[config.mk]
export PLATFORM = asap7
export DESIGN_NAME = integ_dump_tdm
export DESIGN_NICKNAME = d
export VERILOG_FILES = /design/src/rtl/integ_dump_tdm.sv
export SDC_FILE = /design/constraint.sdc
export NUM_CORES = 1
export LEC_CHECK = 0
export BUFFER_PORTS_ARGS = -buffer_cell BUFx2_ASAP7_75t_R
export CAP_MARGIN = 25
export CELL_PAD_IN_SITES_DETAIL_PLACEMENT = 1
export CELL_PAD_IN_SITES_GLOBAL_PLACEMENT = 1
export CORE_ASPECT_RATIO = 0.6
export CORE_MARGIN = 1
export CORE_UTILIZATION = 25
export CORNER = WC
export DETAILED_ROUTE_END_ITERATION = 8
export PLACE_DENSITY_LB_ADDON = 0.12
export SLEW_MARGIN = 20
export SYNTH_ARGS = -nofsm -noshare
export SYNTH_HDL_FRONTEND = slang
export SYNTH_SLANG_ARGS = --single-unit
[constraint.sdc]
# times in ps, capacitances in fF
create_clock -name clk -period 1270 [get_ports clk]
set_input_delay 190.5 -clock clk [delete_from_list [all_inputs] [get_ports clk]]
set_output_delay 190.5 -clock clk [all_outputs]
set_load 5 [all_outputs]
[src/rtl/integ_dump_tdm.sv]
// Time-multiplexed integrate-and-dump: one accumulator and one sample counter per channel.
// Optional saturating arithmetic with a sticky per-channel clip flag: define INTEG_SAT_EN.
module integ_dump_tdm #(
  parameter int WIN  = 16,
  parameter int WG   = 22,
  parameter int NCH  = 4,
  parameter int CNTW = 16,
  localparam int CHW  = (NCH > 1) ? $clog2(NCH) : 1,
  localparam int WACC = WIN + WG
) (
  input  logic            clk,
  input  logic            rst,
  input  logic            val_in,
  input  logic [CHW-1:0]  ch_in,
  input  logic [WIN-1:0]  data_in,
  input  logic [CNTW-1:0] dump_len,
  input  logic            clr,
  output logic            val_out,
  output logic [CHW-1:0]  ch_out,
  output logic [WACC-1:0] data_out,
  output logic            sat_out
);

  logic [WACC-1:0] acc [NCH];
  logic [CNTW-1:0] cnt [NCH];

  logic            ch_ok;
  logic            take;
  logic [WACC-1:0] acc_sel;
  logic [CNTW-1:0] cnt_sel;
  logic [CNTW-1:0] len_m1;
  logic            dump;
  logic [WACC-1:0] data_ext;
  logic [WACC-1:0] sum;

  // Out-of-range channel indices only exist when NCH is not a power of two.
  generate
    if (NCH == (1 << CHW)) begin : g_full
      assign ch_ok = 1'b1;
    end else begin : g_part
      assign ch_ok = (32'(ch_in) < 32'(NCH));
    end
  endgenerate

  assign take     = val_in & ~clr & ch_ok;
  assign data_ext = {{WG{data_in[WIN-1]}}, data_in};
  assign len_m1   = (dump_len == '0) ? '0 : dump_len - CNTW'(1);
  assign dump     = (cnt_sel >= len_m1);

  // Select the addressed channel's state for the shared adder.
  always_comb begin
    acc_sel = '0;
    cnt_sel = '0;
    for (int c = 0; c < NCH; c++) begin
      if (ch_in == CHW'(c)) begin
        acc_sel = acc[c];
        cnt_sel = cnt[c];
      end
    end
  end

`ifdef INTEG_SAT_EN
  logic            sat_f [NCH];
  logic            sat_sel;
  logic [WACC:0]   wide;
  logic            clip;
  logic            sat_r;

  // Pick the sticky flag of the addressed channel.
  always_comb begin
    sat_sel = 1'b0;
    for (int c = 0; c < NCH; c++) begin
      if (ch_in == CHW'(c)) sat_sel = sat_f[c];
    end
  end

  // Add one bit wider, then clip back onto the signed rails.
  always_comb begin
    wide = {acc_sel[WACC-1], acc_sel} + {data_ext[WACC-1], data_ext};
    clip = wide[WACC] ^ wide[WACC-1];
    sum  = wide[WACC-1:0];
    if (clip) begin
      sum = wide[WACC] ? {1'b1, {(WACC-1){1'b0}}}
                       : {1'b0, {(WACC-1){1'b1}}};
    end
  end

  // Sticky clip flags; a dump reports and restarts the channel's flag.
  always_ff @(posedge clk) begin
    if (rst || clr) begin
      for (int c = 0; c < NCH; c++) sat_f[c] <= 1'b0;
    end else if (take) begin
      for (int c = 0; c < NCH; c++) begin
        if (ch_in == CHW'(c)) sat_f[c] <= dump ? 1'b0 : (sat_sel | clip);
      end
    end
  end

  // Registered clip report, held between dumps.
  always_ff @(posedge clk) begin
    if (rst) begin
      sat_r <= 1'b0;
    end else if (take && dump) begin
      sat_r <= sat_sel | clip;
    end
  end

  assign sat_out = sat_r;
`else
  // Plain modulo-2^WACC accumulation.
  always_comb begin
    sum = acc_sel + data_ext;
  end

  assign sat_out = 1'b0;
`endif

  // Per-channel accumulators and counters; clr and rst drop every partial sum.
  always_ff @(posedge clk) begin
    if (rst || clr) begin
      for (int c = 0; c < NCH; c++) begin
        acc[c] <= '0;
        cnt[c] <= '0;
      end
    end else if (take) begin
      for (int c = 0; c < NCH; c++) begin
        if (ch_in == CHW'(c)) begin
          if (dump) begin
            acc[c] <= '0;
            cnt[c] <= '0;
          end else begin
            acc[c] <= sum;
            cnt[c] <= cnt[c] + CNTW'(1);
          end
        end
      end
    end
  end

  // Dump result register: one-cycle valid pulse, payload held until next dump.
  always_ff @(posedge clk) begin
    if (rst) begin
      val_out  <= 1'b0;
      ch_out   <= '0;
      data_out <= '0;
    end else begin
      val_out <= take & dump;
      if (take && dump) begin
        ch_out   <= ch_in;
        data_out <= sum;
      end
    end
  end

endmodule

=== After elaboration in Yosys (flattened, before gate mapping) ===
Memories as Yosys holds them, arrays and structs flattened.
Index checks and enable logic that the tools add are counted.

* Memories: 2
* Bits in latches: 0
* RAM bits: 216
* Input port bits: 38
* Output and inout bits: 42
* Memory bits (read-only): 0
* Bits in registers: 41

{| class="wikitable"
|+ Memories
! memory !! words !! width !! read ports !! clocked after memory_dff !! write ports !! line !! text
|-
| acc || 4 || 38 || 4 || 0 || 4 || 24 || <nowiki>logic [WACC-1:0] acc [NCH];</nowiki>
|-
| cnt || 4 || 16 || 4 || 0 || 4 || 25 || <nowiki>logic [CNTW-1:0] cnt [NCH];</nowiki>
|}

* Multipliers: 0
* Shifts and indexed selects: 0
* Equality and inequality tests: 3
* Reductions and logical operators: 4
* Divide/modulo/power cells: 0
* $add $sub $neg: 6
* Bitwise operators: 19
* Muxes and demuxes: 61
* Magnitude comparators: 1

{| class="wikitable"
|+ Operators by type and width
! cell !! number
|-
| 2-to-1 mux 38 bit || 12
|-
| 2-to-1 mux 16 bit || 13
|-
| adder 16 x 1 -> 16 bit (second input constant) || 4
|-
| adder 38 bit || 1
|-
| 2-to-1 mux 1 bit || 36
|-
| >= comparator 16 bit || 1
|-
| zero test 16 bit || 1
|-
| OR 1 bit || 16
|-
| subtractor 16 x 1 -> 16 bit (second input constant) || 1
|-
| == test 2 bit (second input constant) || 2
|-
| bitwise AND 1 bit || 2
|-
| == test 2 x 1 -> 1 bit (second input constant) || 1
|-
| zero test 2 bit || 1
|-
| logical AND 1 bit || 1
|-
| logical OR 1 bit || 1
|-
| inverter 1 bit || 1
|}

=== Logic depth before layout (Yosys ltp) ===
Gate-level depths: netlist of the first run.

* Depth in word-level cells: 13
* Gate-level depth with buffers: 18

=== Worst setup path after synthesis of the first run ===
No wires, ideal clock.

* Kind: input-to-reg
* Start point: in ch_in[1]
* End point: mem cnt[2][15]
* Stages on the path: 14
* Data arrival time: 881.3 ps
* Setup slack: 360.6 ps
* Path buffers: 4
* Library setup time: 28.1 ps
* Cell sequence: BUFx6f BUFx3 BUFx6f BUFx4f AND2x2 AOI21x1 OR3x1 OR4x1 OR4x1 OR3x1 OR3x1 OR4x1 XOR2x2 AND2x2

{| class="wikitable"
|+ RTL lines
! what !! line !! text
|-
| start: declaration || 14 || <nowiki>input logic [CHW-1:0] ch_in,</nowiki>
|-
| end: declaration || 25 ||
|}

=== Worst setup path in the final report of the first run ===
* Start point: in ch_in[0]
* End point: reg data_out[36]

* Longest elaborated chain between the ends: 7
* Elaborated cells between the ends (all ways): 15
* Classes of those cells: add/sub: 1; order compare: 1; eq/ne: 3; mux: 8; reduce/logical: 2

{| class="wikitable"
|+ Ends and longest elaborated chain
! what !! line !! text
|-
| parallel branches: the longest is 7 deep, another holds adder 38 bit || -- ||
|-
| end signal: assignment || 150 || <nowiki>data_out <= sum;</nowiki>
|-
| end: declaration || 20 || <nowiki>output logic [WACC-1:0] data_out,</nowiki>
|}

Several ways; the timed one is not identified.
A chain may end at the register's enable or synchronous reset.

==> results of run 1 <==
cells in the final DEF (no fill, tap or decap), types with 10 or more instances in the layout:
| cell type | n |
|---|---|
| DFFHQNx1 | 257 |
| OAI22x1 | 167 |
| NAND2x1 | 148 |
| INVx1 | 132 |
| OA211x2 | 100 |
| AO21x1 | 96 |
| BUFx2 | 91 |
| AND2x2 | 79 |
| OR2x2 | 72 |
| OR3x1 | 62 |
| AND3x1 | 58 |
| XNOR2x2 | 54 |
| OAI21x1 | 44 |
| OA21x2 | 35 |
| AND4x1 | 22 |
| XOR2x2 | 20 |
| OR4x1 | 18 |
| NOR2x1 | 16 |
| BUFx16f | 16 |
| AND3x4 | 13 |
| AOI21x1 | 11 |
| AO221x1 | 11 |
| MAJx2 | 10 |
kinds of logic (layout without fill, tap and decap cells):
kind of cell               after synthesis  after routing  share of synthesized area (%)
and+or+nand+nor                        509            509                           21.9
DFF                                    257            257                           34.5
xor gates and xnor gates                75             75                           5.54
other                                    1              1                         0.0201
AOI/OAI and AO/OA                      509            509                           29.1
adders and majority gates               10             10                          0.604
buffers and inverters                  257            270                           8.32
cell type report:
cell class / instances / area share, %
multi-input cells: 1103 / 54.8
well taps: 211 / 2.71
repair buffers: 104 / 3.57
tie cells: 1 / 0.0193
inverters: 134 / 2.60
flip-flops and latches: 257 / 33.0
clock inverters: 5 / 0.315
clock buffers: 27 / 3.00
state kept, by name, summed over array words and instances (netlist names):
register  count
val_out       1
cnt          64
ch_out        2
data_out     38
acc         152
worst max path at each step:
stage                  start            to
floorplan           ch_in[1]    cnt[2][15]
global placement    ch_in[0]    acc[2][35]
detailed placement  ch_in[0]    acc[2][36]
CTS                 ch_in[0]  data_out[36]
global route        ch_in[0]    acc[2][35]
finish              ch_in[0]  data_out[36]
per-stage QoR:
stage | hold slack [ps] | worst slack [ps] | power, mW
after floorplan | 73.1 | 361 | 0.291
after global placement | 74.7 | 172 | 0.309
after detailed placement | 75.8 | 166 | 0.308
after CTS | 75.9 | 299 | 0.469
after global routing | 78.3 | 265 | 0.480
final | 75.2 | 296 | 0.464
metal layers:
layer  vias up  track usage [%]  routed length, um
M7           -                0                  0
M6           0                0                  0
M5           0             1.05                134
M4          95             1.38                296
M3         580             11.9               2440
M2        9058             21.2               3300
M1        5715                -                  -
Yosys cell counts, drive strengths merged, types with 7 or more instances:
cell type	instances	area share, %
DFFHQN	257	34
OAI22	167	11
NAND2	151	6.2
INV	134	2.7
BUF	123	5.6
AO21	100	4.0
OA211	100	5.4
AND2	79	3.2
OR2	73	3.0
AND3	72	3.6
OR3	62	2.5
XNOR2	55	4.1
OAI21	44	2.4
OA21	35	1.6
AND4	22	1.0
XOR2	20	1.5
OR4	18	0.85
NOR2	16	0.64
AO221	11	0.74
AOI21	11	0.59
MAJ	10	0.60
OA22	8	0.54
AO22	7	0.42
worst register-to-register path, stage by stage, from the launching register on:
cell,delay [ps]
DFFHQNx1,106
NAND2x1,22
OA211x2,60
OR3x1,47
AO221x1,46
OA211x2,53
OR3x1,45
AO221x1,51
AO221x1,80
OR2x2,102
NAND2x1,117
AND3x1,72
power groups by stage:
stage | Sequential [mW] | Clock, mW | Combinational (mW)
5_1_grt | 0.199 | 0.173 | 0.108
4_1_cts | 0.199 | 0.167 | 0.103
2_1_floorplan | 0.205 | 0 | 0.0856
3_3_place_gp | 0.205 | 0 | 0.103
3_5_place_dp | 0.205 | 0 | 0.103
6_report | 0.199 | 0.163 | 0.102
==> impl_metrics.yaml, run 1 <==
job:
  drv_cap: 0
clock_network:
  clk_latency_ps: 129
  clk_pin_slew_worst_paths_ps: 24
  cts_resized: 0
  cts_max_level: 1
  cts_root_buffer: "BUFx8"
  cts_setup_buffers: 0
  cts_max_path_buffers: 3
  holdBufCountCts: 0
  numCtsBuffers: 18
  numClockSinks: 257
  cts_tree: "done"
floorplan:
  die_w_um: 40.1
  die_y_um: 24.8
  rows: 84
  initial_core_util_pct: 25.2
  dieArea_um2: 995
  ios: 80
  core_um2: 862
outcome:
  status: "finished, final reports clean"
pwr:
  combPwrFrac_pct: 22.1
  swShare_pct: 29.9
  p_clk_share_pct: 35.1
  p_sw_uw: 139
  peakVddDrop_mv: 1.38
  p_int_uw: 323
  p_leak_nw: 2820
  power_per_cell_area_nw_per_um2: 2040
  sequentialPowerShare_pct: 42.9
drt:
  drc_errors: 0
  drt_iter0_drc: 227
  avgViaCountPerCell: 8.39
  dr.pass1.iters: 4
  vias: 15400
  routed_wl_mm: 6.17
  wl_per_cell_um: 3.35
  ant_nets: 0
setup_path:
  cp_common_cell: "AO21x1"
  r2r_start: "cnt[2][0]"
  cp_top_family: "compound AO/OA/AOI/OAI gates"
  max_stage_delay_ps: 143
  required_ps: 1364
  worst-path-buf-inv: 3
  reg2regPathDepth: 11
  cp.depth: 13
  rrSetupSlack_ps: 446
  crit_chain: "BUFx2, INVx2, BUFx3, NAND2x1, OAI22x1, AOI221x1, AND4x1, AO221x1, AO21x1, AO21x1, AO21x1, XNOR2x2, OAI22x1"
  arrival_ps: 1068
  reg2reg_to: "cnt[1][13]"
  critPathKind: "input port to flop"
  start_kind: "input port"
  crit_slowest_cell: "NAND2x1"
  cp_max_fo: 38
  crit_path_end_kind: "flop"
synthesis:
  synth_area_per_cell_um2: 0.134
  synth_ff_type: "DFFHQNx1"
  async_flop_share_pct: 0
  ys_ff_latch: 257
  syn-instance-count: 1618
  syn_area_um2: 217
  syn_nets: 1656
  ys_types: 45
  ys_seq_area_share_pct: 34.5
  ys.warnings.count: 1
placed_design:
  dp_cells: 1810
  dpl.hpwl_mm: 4.43
  place.gp.congestion: 0.563
  post_dp_cell_area_um2: 219
  io_buffers: 78
timing:
  clock_skew_ps: 14.5
  fin_crit_ps: 974
  max_freq_mhz: 1030
  final-hold-violation-count: 0
  tightest_slew_ps: 229
  setup_viol: 0
  drv_slew: 0
  rsz0062_at_grt: "false"
  relSlewSlack_pct: 28.5
  finalCritPeriodShare_pct: 76.7
  tns_ps: 0
grt:
  grt_max_degree: 68
  grt_pass1_wl_mm: 8.82
  first_global_vias: 13700
  overflow: 0
  groute.usage.overall_pct: 7.25
worst_hold_path:
  hold_depth: 1
  hold_path_end: "acc[1][32]"
  hp-class: "flop to flop"
  hp-start: "acc[1][32]"
final_layout:
  final_cells: 1842
  multi_input_area_um2: 124
  fin_area_um2: 227
  fillCellCount: 4282
  drive_gt1_share_pct: 33.7
  seqCellArea_um2: 74.9
  diodes: 0
  final_util_pct: 26.3
  fin_nets: 1657
  area_delta_synth_final_pct: 4.44
(Power assumes the default switching activity.)
==> run 2: changes to the inputs <==
clock period = 820 ps   (was 1270 ps; I/O delays follow)
==> impl_metrics.yaml, run 2 (synthesis results as in run 1) <==
setup_path:
  setup.worst_path.start: "dump_len[1]"
  rrSetupSlack_ps: 60
  cp_max_fo: 21
  critPathKind: "input port to flop"
  cp-endpoint: "data_out[13]"
  arrival_ps: 870
  reg2regPathDepth: 12
  required_ps: 929
  crit_path_end_kind: "flop"
  reg2reg_to: "acc[3][36]"
  r2r_start: "cnt[2][0]"
  start_kind: "input port"
final_layout:
  layout_common_cells: "DFFHQNx1, BUFx2, OAI22x1"
  fin_nets: 1896
  diodes: 0
  regMostFlops: "acc"
  final_common_cell: "DFFHQNx1"
  fin_area_um2: 248
  largest_reg_flops: 152
  final_util_pct: 28.7
  top_regs: "acc: 152 flops, cnt: 64 flops, data_out: 38 flops"
  area_delta_synth_final_pct: 13.9
  drive_gt1_share_pct: 42.1
  fillCellCount: 4488
  multi_input_area_um2: 124
  seqCellArea_um2: 74.9
floorplan:
  core_um2: 862
  rows: 84
  dieArea_um2: 995
  ios: 80
  initial_core_util_pct: 25.2
  die_w_um: 40.1
  die_y_um: 24.8
pwr:
  power_per_cell_area_nw_per_um2: 2980
  sequentialPowerShare_pct: 41.7
  power_uw: 737
  p_leak_nw: 3240
  swShare_pct: 29.8
  p_sw_uw: 220
  combPwrFrac_pct: 25.3
  peakVddDrop_mv: 1.87
  p_int_uw: 514
  p_clk_share_pct: 33.0
clock_network:
  clk_latency_ps: 126
  holdBufCountCts: 0
  cts_resized: 0
  cts_root_buffer: "BUFx8"
  numClockSinks: 257
  cts_max_path_buffers: 3
  cts_max_level: 1
  numCtsBuffers: 17
  cts_tree: "done"
  clk_pin_slew_worst_paths_ps: 25
  cts_setup_buffers: 0
drt:
  drc_errors: 0
  vias: 16200
  routed_wl_mm: 6.32
  m3WireLength_mm: 2.48
  dr.pass1.iters: 4
  avgViaCountPerCell: 7.79
  highest_layer: "M5"
  wl_m2_mm: 3.43
  wl_per_cell_um: 3.04
  wl_m4_um: 260
  ant_nets: 0
  drt_iter0_drc: 361
placed_design:
  io_buffers: 78
  dpl.hpwl_mm: 4.86
  dpl_worst_slack_ps: -61.9
  place.gp.congestion: 0.568
  post_dp_cell_area_um2: 241
timing:
  finalCritPeriodShare_pct: 92.8
  fin_ws_ps: 59.2
  tns_ps: 0
  rsz0062_at_grt: "false"
  final-hold-violation-count: 0
  drv_slew: 0
  max_freq_mhz: 1310
  fin_crit_ps: 761
  tightest_slew_ps: 218
  relSlewSlack_pct: 32.0
  setup_viol: 0
  clock_skew_ps: 13.3
grt:
  first_global_vias: 14700
  grt_max_degree: 38
  overflow: 0
  grt_pass1_wl_mm: 9.14
  groute.usage.overall_pct: 7.47
job:
  drv_cap: 0
worst_hold_path:
  hp-class: "input port to flop"
outcome:
  status: "finished, final reports clean"
-- run 2: cell count changes in the layout (fill, tap and decap cells not counted) --
| cell | change |
|---|---|
| BUFx5 | +6 |
| BUFx4f | -4 |
| BUFx16f | -2 |
| CKINVDCx10 | -1 |
| BUFx24 | +2 |
| INVx3 | +2 |
| BUFx3 | +31 |
| BUFx2 | +163 |
| INVx6 | +1 |
| BUFx10 | -2 |
| BUFx6f | +41 |
-- run 2: metal layers --
layer,global-route usage [%],vias up
M7,0,-
M6,0,0
M5,1.08,0
M4,1.35,90
M3,12.3,474
M2,21.9,9439
M1,-,6191
-- run 2: power by group through the flow --
| stage | sequential, mW | clock (mW) | combinational, mW |
|---|---|---|---|
| 2_1_floorplan | 0.317 | 0 | 0.132 |
| 3_3_place_gp | 0.318 | 0 | 0.187 |
| 3_5_place_dp | 0.318 | 0 | 0.187 |
| 4_1_cts | 0.308 | 0.249 | 0.188 |
| 5_1_grt | 0.308 | 0.258 | 0.196 |
| 6_report | 0.308 | 0.243 | 0.186 |
-- run 2: final cells by class --
type | count | area share (%)
Clock buffer | 22 | 2.52
Clock inverter | 7 | 0.253
Inverter | 134 | 2.39
Multi-Input combinational cell | 1103 | 50.2
Sequential cell | 257 | 30.3
Tap cell | 211 | 2.49
Tie cell | 1 | 0.0177
Timing Repair Buffer | 344 | 11.8
-- run 2: worst min path at each step --
stage	startpoint	to	cells past startpoint
after floorplan	acc[3][1]	acc[3][1]	1
final	rst	data_out[22]	3
after detailed placement	acc[2][20]	acc[2][20]	1
after global routing	rst	data_out[22]	3
after global placement	acc[2][24]	acc[2][24]	1
after CTS	rst	data_out[22]	3
-- run 2: stage by stage --
stage	hold WS [ps]	std cells
3_5_place_dp	74.7	2050
4_1_cts	51.3	2079
5_1_grt	48.6	2079
6_report	58.8	2079
2_1_floorplan	73.1	1618
3_3_place_gp	74.1	2050
-- run 2: critical path, stage by stage --
cell,delay (ps)
BUFx2,25
OR5x1,80
OR4x1,80
BUFx6f,44
OR3x1,45
AO33x2,58
INVx1,16
AND4x1,55
AND5x1,58
AO221x1,65
AND3x1,52
BUFx6f,37
BUFx6f,47
NAND2x1,17
OA211x2,53
==> run 3: changes to the inputs <==
CORE_UTILIZATION = 45   (was 25)
==> impl_metrics.yaml, run 3 (synthesis results as in run 1) <==
outcome:
  status: "finished, final reports clean"
clock_network:
  clk_pin_slew_worst_paths_ps: 24
  cts_tree: "done"
  numClockSinks: 257
  cts_max_path_buffers: 3
  holdBufCountCts: 0
  cts_setup_buffers: 0
  cts_root_buffer: "BUFx8"
  cts_resized: 0
  cts_max_level: 1
  numCtsBuffers: 15
  clk_latency_ps: 120
drt:
  wl_per_cell_um: 2.72
  highest_layer: "M5"
  m3WireLength_mm: 2.28
  wl_m4_um: 507
  drc_errors: 0
  wl_m2_mm: 2.56
  vias: 16200
  drt_iter0_drc: 339
  dr.pass1.iters: 4
  avgViaCountPerCell: 8.09
  ant_nets: 0
  routed_wl_mm: 5.45
timing:
  max_freq_mhz: 1310
  clock_skew_ps: 12.1
  setup_viol: 0
  fin_hold_ws_ps: 36.2
  fin_crit_ps: 765
  finalCritPeriodShare_pct: 93.3
  relSlewSlack_pct: 33.9
  tightest_slew_ps: 211
  rsz0062_at_grt: "false"
  final-hold-violation-count: 0
  drv_slew: 0
final_layout:
  layout_common_cells: "DFFHQNx1, BUFx2, OAI22x1"
  top_regs: "acc: 152 flops, cnt: 64 flops, data_out: 38 flops"
  area_delta_synth_final_pct: 12.0
  largest_reg_flops: 152
  diodes: 0
  drive_gt1_share_pct: 41.4
  final_common_cell: "DFFHQNx1"
  fin_nets: 1875
  final_util_pct: 51.4
  regMostFlops: "acc"
setup_path:
  reg2regPathDepth: 12
  crit_path_end_kind: "flop"
  rrSetupSlack_ps: 71
  cp_max_fo: 14
  start_kind: "input port"
  critPathKind: "input port to flop"
  arrival_ps: 848
  required_ps: 903
pwr:
  p_leak_nw: 3190
  power_per_cell_area_nw_per_um2: 2920
  peakVddDrop_mv: 1.78
floorplan:
  die_w_um: 30.4
  core_um2: 474
  dieArea_um2: 578
  rows: 62
  die_y_um: 19.0
  initial_core_util_pct: 45.9
  ios: 80
grt:
  overflow: 0
  grt_max_degree: 38
  grt_pass1_wl_mm: 8.19
  groute.usage.overall_pct: 11.1
  first_global_vias: 14700
worst_hold_path:
  hp-class: "input port to flop"
  hold_depth: 2
placed_design:
  place.gp.congestion: 0.615
  dpl.hpwl_mm: 4.20
  io_buffers: 78
job:
  drv_cap: 0
[run 3: final timing paths]
kind / startpoint / to
max: dump_len[1] / acc[3][2]
min: rst / data_out[22]
max reg2reg: cnt[2][0] / acc[3][2]
min reg2reg: acc[1][27] / acc[1][27]
[run 3: area by class of cell]
cell class	count	area (um2)
clock inverters	4	0.321
inverters	134	5.90
well taps	156	4.55
fillers	3099	230
clock buffers	21	5.85
repair buffers	325	27.6
tie cells	1	0.0437
flip-flops and latches	257	74.9
multi-input cells	1103	124
[run 3: where the power goes]
part	total, mW	leakage (nW)	switching (mW)	internal (mW)
Clock	0.222	131	0.102	0.120
Combinational	0.181	2410	0.0992	0.0795
Sequential	0.308	649	0.00455	0.302
[run 3: worst max-delay path, stage by stage]
cell and delay [ps]:
BUFx2 25, OR5x1 81, OR4x1 84, BUFx6f 44, OR4x1 61, AO221x1 47
AND2x2 31, AND4x1 30, AND5x1 34, AO221x1 66, OR4x1 81, BUFx3 55
BUFx6f 50, OAI22x1 27
[run 3: stage by stage]
| stage | std cells | TNS [ps] | area [um2] | total power [mW] | setup slack (ps) |
|---|---|---|---|---|---|
| 2_1_floorplan | 1618 | -29.5 | 218 | 0.449 | -2.75 |
| 3_3_place_gp | 1976 | -6561 | 237 | 0.497 | -44.8 |
| 3_5_place_dp | 1976 | -8959 | 237 | 0.498 | -53.6 |
| 4_1_cts | 2001 | 0 | 244 | 0.712 | 63.3 |
| 5_1_grt | 2001 | 0 | 244 | 0.728 | 47.7 |
| 6_report | 2001 | 0 | 244 | 0.711 | 55.0 |
[run 3: per-layer routing]
metal  global-route usage (%)  vias up
M2                       30.8     9187
M7                          0        -
M5                       1.41        0
M4                       2.51       96
M1                          -     6148
M3                       19.5      750
M6                          0        0
